File: config.mk
export PLATFORM = ihp-sg13g2
export DESIGN_NAME = snake_autopilot
export DESIGN_NICKNAME = d
export VERILOG_FILES = /design/src/rtl/snake_autopilot.sv
export SDC_FILE = /design/constraint.sdc
export NUM_CORES = 1
export LEC_CHECK = 0
export ABC_AREA = 1
export BUFFER_PORTS_ARGS = -buffer_cell sg13g2_buf_2
export CAP_MARGIN = 20
export CORE_AREA = 20 20 153 156
export DETAILED_ROUTE_END_ITERATION = 8
export DIE_AREA = 0 0 173 176
export SLEW_MARGIN = 20
export SYNTH_ARGS = -nofsm -noshare
export SYNTH_HDL_FRONTEND = slang
export SYNTH_SLANG_ARGS = --single-unit
File: constraint.sdc
create_clock -name clock_25 -period 4.8 [get_ports clock_25]
set_input_delay 0.48 -clock clock_25 [delete_from_list [all_inputs] [get_ports clock_25]]
set_output_delay 0.48 -clock clock_25 [all_outputs]
set_load 0.05 [all_outputs]
File: src/rtl/snake_autopilot.sv
// Autopilot for the snake game: on each game step it decides whether to turn
// toward the fruit and then drives timed right/left press pulses for the game core.
module snake_autopilot #(
  parameter int PRESS_CYCLES = 4,
  parameter int GAP_CYCLES   = 4,
  parameter int GRID_MAX_X   = 79,
  parameter int GRID_MAX_Y   = 59
) (
  input  logic       clock_25,
  input  logic       reset,
  input  logic       enable,
  input  logic       game_tik,
  input  logic       right,
  input  logic       left,
  input  logic       up,
  input  logic       down,
  input  logic [6:0] snake_head_x,
  input  logic [6:0] snake_head_y,
  input  logic [6:0] fruit_x,
  input  logic [6:0] fruit_y,
  output logic       right_P,
  output logic       left_P,
  output logic       busy,
  output logic       missed_tik,
  output logic [7:0] turn_count
);

  localparam int CNT_MAX = (PRESS_CYCLES > GAP_CYCLES) ? PRESS_CYCLES : GAP_CYCLES;
  localparam int CNT_W   = (CNT_MAX > 1) ? $clog2(CNT_MAX) : 1;

  typedef enum logic [1:0] {IDLE, DECIDE, PRESS, GAP} state_t;
  typedef enum logic [1:0] {TURN_NONE, TURN_RIGHT, TURN_LEFT} turn_t;

  state_t           state, state_n;
  logic [CNT_W-1:0] cnt, cnt_n;
  logic             right_n, left_n, missed_n, latch_en;
  logic [7:0]       count_n;
  turn_t            turn;

  // Heading packed clockwise from +x: {right, down, left, up}
  logic [3:0] hdg_p0;
  logic [6:0] hx_p0, hy_p0, fx_p0, fy_p0;

  // Project the fruit offset onto the heading (ahead) and its clockwise normal (lateral).
  function automatic turn_t decide(input logic [3:0] hdg, input logic [6:0] hx,
                                   input logic [6:0] hy, input logic [6:0] fx,
                                   input logic [6:0] fy);
    logic signed [7:0] dx, dy, a, l;
    logic              valid, at_edge, cw_off;
    turn_t             t;
    dx      = $signed({1'b0, fx}) - $signed({1'b0, hx});
    dy      = $signed({1'b0, fy}) - $signed({1'b0, hy});
    a       = 8'sd0;
    l       = 8'sd0;
    valid   = 1'b1;
    at_edge = 1'b0;
    cw_off  = 1'b0;
    t       = TURN_NONE;
    case (hdg)
      4'b1000: begin a = dx;  l = dy;  at_edge = (hx == 7'(GRID_MAX_X)); cw_off = (hy == 7'(GRID_MAX_Y)); end
      4'b0100: begin a = dy;  l = -dx; at_edge = (hy == 7'(GRID_MAX_Y)); cw_off = (hx == 7'd0); end
      4'b0010: begin a = -dx; l = -dy; at_edge = (hx == 7'd0);           cw_off = (hy == 7'd0); end
      4'b0001: begin a = -dy; l = dx;  at_edge = (hy == 7'd0);           cw_off = (hx == 7'(GRID_MAX_X)); end
      default: valid = 1'b0;
    endcase
    if (valid) begin
      if (a > 8'sd0)      t = TURN_NONE;
      else if (l > 8'sd0) t = TURN_RIGHT;
      else if (l < 8'sd0) t = TURN_LEFT;
      else if (a < 8'sd0) t = TURN_RIGHT;
      // Heading straight into a wall: turn away, preferring clockwise.
      if (t == TURN_NONE && at_edge) t = cw_off ? TURN_LEFT : TURN_RIGHT;
    end
    return t;
  endfunction

  assign turn = decide(hdg_p0, hx_p0, hy_p0, fx_p0, fy_p0);
  assign busy = (state != IDLE);

  always_comb begin
    state_n  = state;
    cnt_n    = cnt;
    right_n  = right_P;
    left_n   = left_P;
    count_n  = turn_count;
    latch_en = 1'b0;
    missed_n = missed_tik | (game_tik && state != IDLE);
    case (state)
      IDLE: begin
        if (game_tik && enable) begin
          latch_en = 1'b1;
          state_n  = DECIDE;
        end
      end
      DECIDE: begin
        if (turn == TURN_RIGHT || turn == TURN_LEFT) begin
          right_n = (turn == TURN_RIGHT);
          left_n  = (turn == TURN_LEFT);
          cnt_n   = CNT_W'(PRESS_CYCLES - 1);
          count_n = turn_count + 8'd1;
          state_n = PRESS;
        end else begin
          state_n = IDLE;
        end
      end
      PRESS: begin
        if (cnt == '0) begin
          right_n = 1'b0;
          left_n  = 1'b0;
          cnt_n   = CNT_W'(GAP_CYCLES - 1);
          state_n = GAP;
        end else begin
          cnt_n = cnt - CNT_W'(1);
        end
      end
      GAP: begin
        if (cnt == '0) state_n = IDLE;
        else           cnt_n   = cnt - CNT_W'(1);
      end
      default: state_n = IDLE;
    endcase
  end

  always_ff @(posedge clock_25) begin
    if (reset) begin
      state      <= IDLE;
      cnt        <= '0;
      right_P    <= 1'b0;
      left_P     <= 1'b0;
      turn_count <= 8'd0;
      missed_tik <= 1'b0;
    end else begin
      state      <= state_n;
      cnt        <= cnt_n;
      right_P    <= right_n;
      left_P     <= left_n;
      turn_count <= count_n;
      missed_tik <= missed_n;
    end
  end

  // Stage p0: snapshot of the game state taken on the accepted step
  always_ff @(posedge clock_25) begin
    if (latch_en) begin
      hdg_p0 <= {right, down, left, up};
      hx_p0  <= snake_head_x;
      hy_p0  <= snake_head_y;
      fx_p0  <= fruit_x;
      fy_p0  <= fruit_y;
    end
  end

endmodule

==> results.tsv, run 1 <==
metric	value	unit
cp.arrival	2260	ps
die_x	173	um
synth_flop_cell	dfrbpq_1	
cts_tree	done	
grtUsagemetal4	0	%
synth_area_leaders	dfrbpq_1 (44%), nand2_1 (7.7%), nor2_1 (6.9%)	
rows	35	
grt_pass1_wl	14.59	mm
grt_util_metal3	6.197	%
cts_sinks	47	
clkPwrFrac	8.8	%
clk_path_buf_depth	2	
wl_metal2	5.107	mm
nets	510	
use_metal2	11.04	%
period_share	44.69	%
drc	0	
place.gp.congestion	0.4956	
grt_use_total	4.154	%
p_total	1.743	mW
outcome	finished, final reports clean	
n_antenna_cell	0	
synthTopCellsByCount	nand2_1 (55), nor2_1 (49), dfrbpq_1 (47)	
rsz0062_at_grt	false	
min_period	2145	ps
gr-total-overflow	0	
crit_required	4910	ps
clkTransAtPathRegs	50	ps
hold_buffers	0	
wl_per_cell	19.05	um
dr_wl_metal4	191	um
grt_max_degree	9	
die_h	176	um
final_cell_area	6093	um2
cts_resized	0	
place.port_buffers	47	
hp-class	flip-flop to flip-flop	
layout-drive-gt1-share	16.28	%
crit_fanout	8	
synthesis.area	5189	um2
n_tap_cell	0	
fanout_violations	0	
syn_to_final_growth	17.41	%
dieArea	30450	um2
coreArea	17530	um2
ant_nets	0	
cts_setup_buffers	0	
criticalPathCategory	flip-flop to flip-flop	
ys_ff_latch	47	
ys_types	28	
comb_power_share	44.7	%
cts_buffers	9	
finalSetupTns	0	ps
hold_viol	0	
sequentialPowerShare	46.5	%
wl_metal3	3.711	mm
synth.most_common_cell	nand2_1	
power_leakage	735.3	nW
end_kind	flip-flop	
startpoint_type	flip-flop	
vias_per_cell	5.256	
slew_violations	0	
ys_warn_count	1	
dp_hpwl	7.495	mm
drtIter0Drc	75	
antenna_found_initial	0	
yosysTopAreaCell	dfrbpq_1	
switchingPower	0.6282	mW
detailed_place.area	5957	um2
start_util	29.61	%
synth_top_area_share	44.37	%
clock-skew-final	3.373	ps
grt_pass1_vias	2509	
h-tree-depth	3	
io_pins	48	
irDropWorstVdd	2.714	mV
cts-root-buf	buf_4	
vias	2486	
postSynthAreaPerCell	14.06	um2
setup_ws	2655	ps
cellPowerDensity	286.1	nW/um2
synthCells	369	
internal-power	1.114	mW
clk_latency	230	ps
busiest_layer	Metal2	
tightest_slew	608.1	ps
post-place-ws	2639	ps
fmax	466.1	MHz
cap_violations	0	
slew_headroom	75.75	%
totalWireLength	9.010	mm
setup_viol_count_final	0	
seq_area_frac_synth	44.37	%
dr.pass1.iters	4	
swShare	36.04	%
## kinds of logic after synthesis
| group | after synthesis | synth area share (%) |
|---|---|---|
| AO/OA/AOI/OAI | 56 | 10.24 |
| XOR/XNOR | 22 | 6.154 |
| flip-flops | 47 | 44.37 |
| multiplexers | 12 | 4.196 |
| other | 1 | 0.1399 |
| AND/OR/NAND/NOR | 177 | 28.88 |
| buffers and inverters | 54 | 6.014 |
## path summary, 6_finish.rpt
kind	slack, ps	endpoint	cells past startpoint	from
max	2650	right_P$_SDFFE_PP0P_	25	hy_p0[0]$_DFFE_PP_
min	280	missed_tik$_SDFF_PP0_	2	missed_tik$_SDFF_PP0_
max reg2reg	2650	right_P$_SDFFE_PP0P_	25	hy_p0[0]$_DFFE_PP_
min reg2reg	280	missed_tik$_SDFF_PP0_	2	missed_tik$_SDFF_PP0_
## placed cells by master, fill, tap and decap left out, types with 6 or more instances in the layout
master	n
buf_4	9
nor3_1	10
nor2_1	49
nor2b_1	10
xnor2_1	20
dfrbpq_1	47
a21oi_1	36
o21ai_1	13
buf_1	8
nand4_1	6
tiehi	47
mux2_1	12
nand2_2	13
nor4_1	6
inv_1	45
nand2_1	55
nand3_1	18
buf_2	47
## sequential cells by signal, summed over array words and instances (netlist names)
register and flops:
right_P 1, hy_p0 7, left_P 1, cnt 2, fx_p0 7, hx_p0 7, missed_tik 1, fy_p0 7
state 2, hdg_p0 4, turn_count 8
## cell type report
class	instances	area [um2]
fill	1166	11430
inverter	47	261.3
timing repair buffer	55	484.4
sequential	47	2302
clock inverter	1	5.443
clock buffer	9	130.6
multi-input combinational	267	2567
tie	47	341.1
## worst max-delay path: stages, from the launching register on
cell and delay, ps:
dfrbpq_1 230, inv_2 40, nor2_1 90, o21ai_1 120, nand2_1 60, nand2_2 60
nand2_2 40, nand2_2 60, nand2_2 40, nand2_2 50, xnor2_1 110, nand2_2 70
inv_1 40, nand3_1 170, nand2_1 70, nand2_1 60, nand2_1 40, nand2_1 60
nand2_1 50, nand2_1 90, nand3_1 70, nand2_2 140, nand2_2 80, nand2_2 80
nand2b_2 40, nor2b_1 80
## metrics by stage
stage | utilization, % | instances | hold WS [ps]
after detailed placement | 33.99 | 463 | 275.8
after global routing | 34.76 | 473 | 311.8
after floorplan | - | 415 | 274.0
after global placement | 33.99 | 463 | 270.0
after CTS | 34.76 | 473 | 288.2
final | 34.76 | 473 | 283.2
## layer usage
layer / part of all wire (%) / vias to the layer above
Metal1: - / 1399
Metal5: 0 / -
Metal3: 41 / 40
Metal2: 57 / 1047
Metal4: 2.1 / 0
## power groups by stage
stage	Sequential [mW]	Combinational, mW	Clock (mW)
floorplan	0.809	0.633	0
CTS	0.812	0.784	0.161
global placement	0.812	0.770	0
detailed placement	0.819	0.781	0
finish	0.810	0.779	0.154
global route	0.826	0.879	0.177
Power figures use the tool's default switching activity.
==> run 2: changes to the inputs <==
Clock period 4.8 ns to 2 ns, I/O delays scaled along.
==> results.tsv, run 2 (synthesis gave the netlist of run 1 again) <==
metric	value	unit
outcome	complete, but fails checks	
violations	negative setup slack	
period_share	101.7	%
start_util	29.61	%
irDropWorstVdd	13.83	mV
place.port_buffers	47	
r2r_setup_slack	-30	ps
clk_latency	230	ps
dp_hpwl	7.968	mm
rsz0062_at_grt	true	
drc	0	
criticalPathCategory	flip-flop to flip-flop	
hp-class	primary input to flip-flop	
cts_sinks	47	
dr.pass1.iters	4	
antenna_found_initial	0	
top_register	turn_count	
io_pins	48	
grt_use_total	4.442	%
setup_viol_count_final	4	
end_kind	flip-flop	
cts_buffers	9	
vias	2669	
tightest_slew	410.0	ps
hold_buffers	0	
ant_nets	0	
finalNonFillerCells	511	
clkTransAtPathRegs	50	ps
cap_violations	0	
crit_required	2120	ps
drtIter0Drc	124	
crit_fanout	7	
setup_ws	-34.88	ps
grt_max_degree	9	
layout_commonest_cell	buf_2	
gr-total-overflow	0	
hold_ws	125.2	ps
dieArea	30450	um2
internal-power	2.872	mW
fmax	491.4	MHz
hold_end	cnt[1]$_SDFFE_PP0P_	
clkPwrFrac	8.1	%
cp.arrival	2150	ps
n_tap_cell	0	
largest_register_ffs	8	
r2r_cells	23	
worstHoldStart	reset	
nFillCells	1166	
coreArea	17530	um2
cellPowerDensity	701.3	nW/um2
final_cell_mix	buf_2 (48), nand2_1 (47), tiehi (47)	
clk_path_buf_depth	2	
totalWireLength	9.834	mm
wl_per_cell	19.24	um
hold_viol	0	
swShare	36.56	%
h-tree-depth	3	
switchingPower	1.655	mW
cts_tree	done	
nets	548	
die_h	176	um
holdPathStages	2	
r2r_start	fx_p0[1]$_DFFE_PP_	
sequentialPowerShare	42.9	%
power_leakage	713.5	nW
place.gp.congestion	0.5007	
grt_pass1_wl	15.68	mm
min_period	2035	ps
fin_util	36.83	%
slew_headroom	83.65	%
clock-skew-final	6.433	ps
place_inst	486	
rows	35	
n_antenna_cell	0	
reg2reg_to	cnt[1]$_SDFFE_PP0P_	
die_x	173	um
fanout_violations	0	
grt_pass1_vias	2640	
cts-root-buf	buf_4	
vias_per_cell	5.223	
startpoint_type	flip-flop	
syn_to_final_growth	24.41	%
comb_power_share	49.0	%
layout-drive-gt1-share	20.35	%
slew_violations	0	
-- run 2: cell count changes in the layout (fill, tap and decap cells not counted), moves of 3 or more --
cell | previous run | this run
buf_1 | 8 | 45
nand2_1 | 55 | 47
nand2_2 | 13 | 21
dfrbpq_1 | 47 | 42
dfrbpq_2 | 0 | 5
nor2_1 | 49 | 44
nor2_2 | 1 | 6
inv_1 | 45 | 42
inv_2 | 3 | 6
-- run 2: final cells by class --
cell class / count / area [um2] / area share [%]
Inverter: 47 / 266.7 / 4.132
Sequential cell: 47 / 2312 / 35.81
Tie cell: 47 / 341.1 / 5.284
Clock buffer: 9 / 130.6 / 2.024
Clock inverter: 1 / 5.443 / 0.08432
Timing Repair Buffer: 93 / 762.0 / 11.80
Multi-Input combinational cell: 267 / 2638 / 40.87
-- run 2: per-stage QoR --
| stage | setup TNS, ps | instance area (um2) | total power, mW | worst slack, ps |
|---|---|---|---|---|
| 2_1_floorplan | 0 | 5523 | 3.461 | 121.5 |
| 3_3_place_gp | -52.30 | 6125 | 3.890 | -19.25 |
| 3_5_place_dp | -613.0 | 6125 | 3.950 | -88.46 |
| 4_1_cts | -26.51 | 6374 | 4.463 | -19.06 |
| 5_1_grt | -2812 | 6456 | 4.895 | -264.6 |
| 6_report | -65.92 | 6456 | 4.528 | -34.88 |
-- run 2: repair_timing --
action | in CTS | in global routing
pin swaps | 8 | 5
setup endpoints to repair | 13 | 13
gates resized for setup | 20 | 6
setup buffers | 7 | 8
-- run 2: per-layer routing --
metal	up-vias	GRT usage, %	wire length [um]
Metal5	-	0	0
Metal4	0	0	198
Metal3	40	6.310	3805
Metal2	1145	12.23	5830
Metal1	1484	-	-
-- run 2: worst max-delay path by stage --
| stage | start | end | slack [ps] | cells past startpoint |
|---|---|---|---|---|
| floorplan | hy_p0[0]$_DFFE_PP_ | left_P$_SDFFE_PP0P_ | 120 | 23 |
| CTS | hy_p0[1]$_DFFE_PP_ | left_P$_SDFFE_PP0P_ | -20 | 25 |
| detailed placement | hy_p0[1]$_DFFE_PP_ | left_P$_SDFFE_PP0P_ | -90 | 23 |
| finish | fx_p0[1]$_DFFE_PP_ | cnt[1]$_SDFFE_PP0P_ | -30 | 23 |
| global placement | hy_p0[1]$_DFFE_PP_ | left_P$_SDFFE_PP0P_ | -20 | 24 |
| global route | fy_p0[1]$_DFFE_PP_ | left_P$_SDFFE_PP0P_ | -260 | 24 |
-- run 2: power groups by stage --
stage / sequential (mW) / clock [mW] / combinational [mW]
after global placement: 1.93 / 0 / 1.96
after floorplan: 1.94 / 0 / 1.52
after CTS: 1.94 / 0.391 / 2.13
after global routing: 1.97 / 0.429 / 2.49
after detailed placement: 1.95 / 0 / 2.00
final: 1.94 / 0.368 / 2.22
-- run 2: worst max-delay path, cell delays in order, from the launching register on --
cell and delay [ps]:
dfrbpq_1 180, inv_2 50, nand2_2 60, a21oi_2 90, nor2b_2 40, o21ai_1 90, nand2_1 80, buf_1 80
xnor2_1 90, nand2_1 60, nand2b_2 120, nor2_2 60, nand2_2 80, nand3_1 60, nand2_1 80, nor2b_2 90
nand2_2 80, nand2_2 50, nand3_1 90, nand2_2 110, nand2_2 90, nand2_2 60, buf_1 90, a21oi_2 40
==> run 3: changes to the inputs <==
Settings changed: CTS_BUF_LIST set to sg13g2_buf_2 sg13g2_buf_4 sg13g2_buf_8, PLACE_DENSITY set to 0.58.
==> results.tsv, run 3 (synthesis gave the netlist of run 1 again) <==
metric	value	unit
outcome	complete, but fails checks	
violations	negative setup slack	
final_cell_mix	tiehi (47), buf_2 (47), nand2_1 (43)	
cpPeakStageDelay	170	ps
drtIter0Drc	63	
h-tree-depth	3	
r2r_cells	21	
finalSetupTns	-110.7	ps
r2r_setup_slack	-30	ps
setup_ws	-30.56	ps
wl_per_cell	19.43	um
grt_pass1_vias	2669	
path_cells	inv_1 > nand2_2 > a21oi_2 > nor2b_2 > o21ai_1 > nand2_2 > xnor2_1 > nand2_1 > nand2b_2 > nor2_2 > nand2_2 > nand3_1 > nand3_1 > a21oi_2 > nand2_2 > nand3_1 > nand2_2 > buf_8 > nor3_2 > nor2_1 > nor2b_1	
tightest_slew	398.4	ps
hold_end	cnt[1]$_SDFFE_PP0P_	
crit_fanout	4	
grt_use_total	4.432	%
syn_to_final_growth	25.28	%
cts_buffers	9	
holdPathStages	2	
hold_viol	0	
antenna_found_initial	0	
rsz0062_at_grt	true	
coreArea	17530	um2
hold_buffers	0	
vias	2607	
cts_tree	done	
die_x	173	um
crit_family	simple AND/OR/NAND/NOR gates	
clk_path_buf_depth	2	
gr-total-overflow	0	
vias_per_cell	5.173	
min_period	2031	ps
period_share	101.5	%
cts_sinks	47	
r2r_start	fx_p0[0]$_DFFE_PP_	
slew_violations	0	
dp_hpwl	7.812	mm
n_tap_cell	0	
layout-drive-gt1-share	23.61	%
slew_headroom	84.11	%
place.port_buffers	47	
rows	35	
cellPowerDensity	708.4	nW/um2
dr.pass1.iters	4	
dieArea	30450	um2
power_leakage	711.2	nW
end_kind	flip-flop	
grt_max_degree	9	
worstHoldStart	reset	
start_util	29.61	%
clk_latency	230	ps
clock-skew-final	5.645	ps
irDropWorstVdd	7.602	mV
top_register	turn_count	
cts-root-buf	buf_4	
worst_path_most_repeated_cell	nand2_2	
ant_nets	0	
n_antenna_cell	0	
clkTransAtPathRegs	50	ps
cp_slowest_cell	dfrbpq_1	
post-place-ws	-119.6	ps
drc	0	
nFillCells	1165	
die_h	176	um
multiInputGateArea	2696	um2
largest_register_ffs	8	
hp-class	primary input to flip-flop	
setup_viol_count_final	8	
io_pins	48	
cap_violations	0	
regArea	2313	um2
startpoint_type	flip-flop	
hold_ws	136.7	ps
criticalPathCategory	flip-flop to flip-flop	
totalWireLength	9.792	mm
critical_path_buf_inv_count	2	
grt_pass1_wl	15.60	mm
fmax	492.5	MHz
crit_required	2120	ps
reg2reg_to	turn_count[2]$_SDFFE_PP0P_	
nets	541	
place.gp.congestion	0.4977	
fanout_violations	0	
cp.arrival	2150	ps
==> run 3: cell count changes in the layout (fill, tap and decap cells not counted), moves of 2 or more <==
cell,previous run,this run
nor2_2,6,9
nor2_1,44,41
buf_8,0,2
nor3_1,10,6
buf_1,45,37
nand2_2,21,25
nor3_2,0,4
nand2_1,47,43
==> run 3: power by group <==
| group | switching, mW | total [mW] | internal (mW) |
|---|---|---|---|
| clock network | 0.211 | 0.378 | 0.167 |
| registers | 0.188 | 1.94 | 1.76 |
| logic | 1.30 | 2.28 | 0.985 |
| total | 1.70 | 4.61 | 2.91 |
==> run 3: worst max path at each step <==
stage / from / to / slack [ps] / depth (start not counted)
3_5_place_dp: fx_p0[1]$_DFFE_PP_ / turn_count[4]$_SDFFE_PP0P_ / -120 / 22
5_1_grt: fx_p0[1]$_DFFE_PP_ / turn_count[2]$_SDFFE_PP0P_ / -270 / 21
2_1_floorplan: hy_p0[0]$_DFFE_PP_ / left_P$_SDFFE_PP0P_ / 120 / 23
3_3_place_gp: fx_p0[1]$_DFFE_PP_ / turn_count[4]$_SDFFE_PP0P_ / -30 / 22
4_1_cts: fx_p0[0]$_DFFE_PP_ / turn_count[6]$_SDFFE_PP0P_ / 6 / 24
6_report: fx_p0[0]$_DFFE_PP_ / turn_count[2]$_SDFFE_PP0P_ / -30 / 21
==> run 3: timing repair <==
| item | 4_1_cts | 5_1_grt |
|---|---|---|
| setup buffers | 6 | 6 |
| endpoints found under the setup margin | 13 | 13 |
| pin swaps | 4 | 17 |
| gates cloned | 0 | 0 |
| gates resized for setup | 19 | 23 |
==> run 3: through the flow <==
step	cells	area, um2	util, %	power (mW)
global placement	483	6102	34.81	3.908
finish	504	6501	37.09	4.605
CTS	499	6370	36.35	4.468
detailed placement	483	6102	34.81	3.953
global route	504	6501	37.09	4.960
floorplan	415	5523	-	3.461
==> run 3: per-layer routing <==
metal	up-vias	routed length, um	GRT usage [%]
Metal3	38	3974	6.670
Metal4	0	182	0
Metal1	1461	-	-
Metal5	-	0	0
Metal2	1108	5634	11.70
==> run 3: layout make-up <==
cell class	instances	area share, %
multi-input combinational	267	41.47
clock buffer	9	2.009
timing repair buffer	86	11.42
tie	47	5.247
sequential	47	35.58
inverter	47	4.186
clock inverter	1	0.08373
==> run 3: worst register-to-register path: stages, from the launching register on <==
cell	delay, ps
dfrbpq_1	170
inv_1	50
nand2_2	60
a21oi_2	100
nor2b_2	50
o21ai_1	110
nand2_2	80
xnor2_1	110
nand2_1	60
nand2b_2	130
nor2_2	80
nand2_2	80
nand3_1	50
nand3_1	130
a21oi_2	90
nand2_2	60
nand3_1	60
nand2_2	110
buf_8	110
nor3_2	100
nor2_1	60
nor2b_1	50
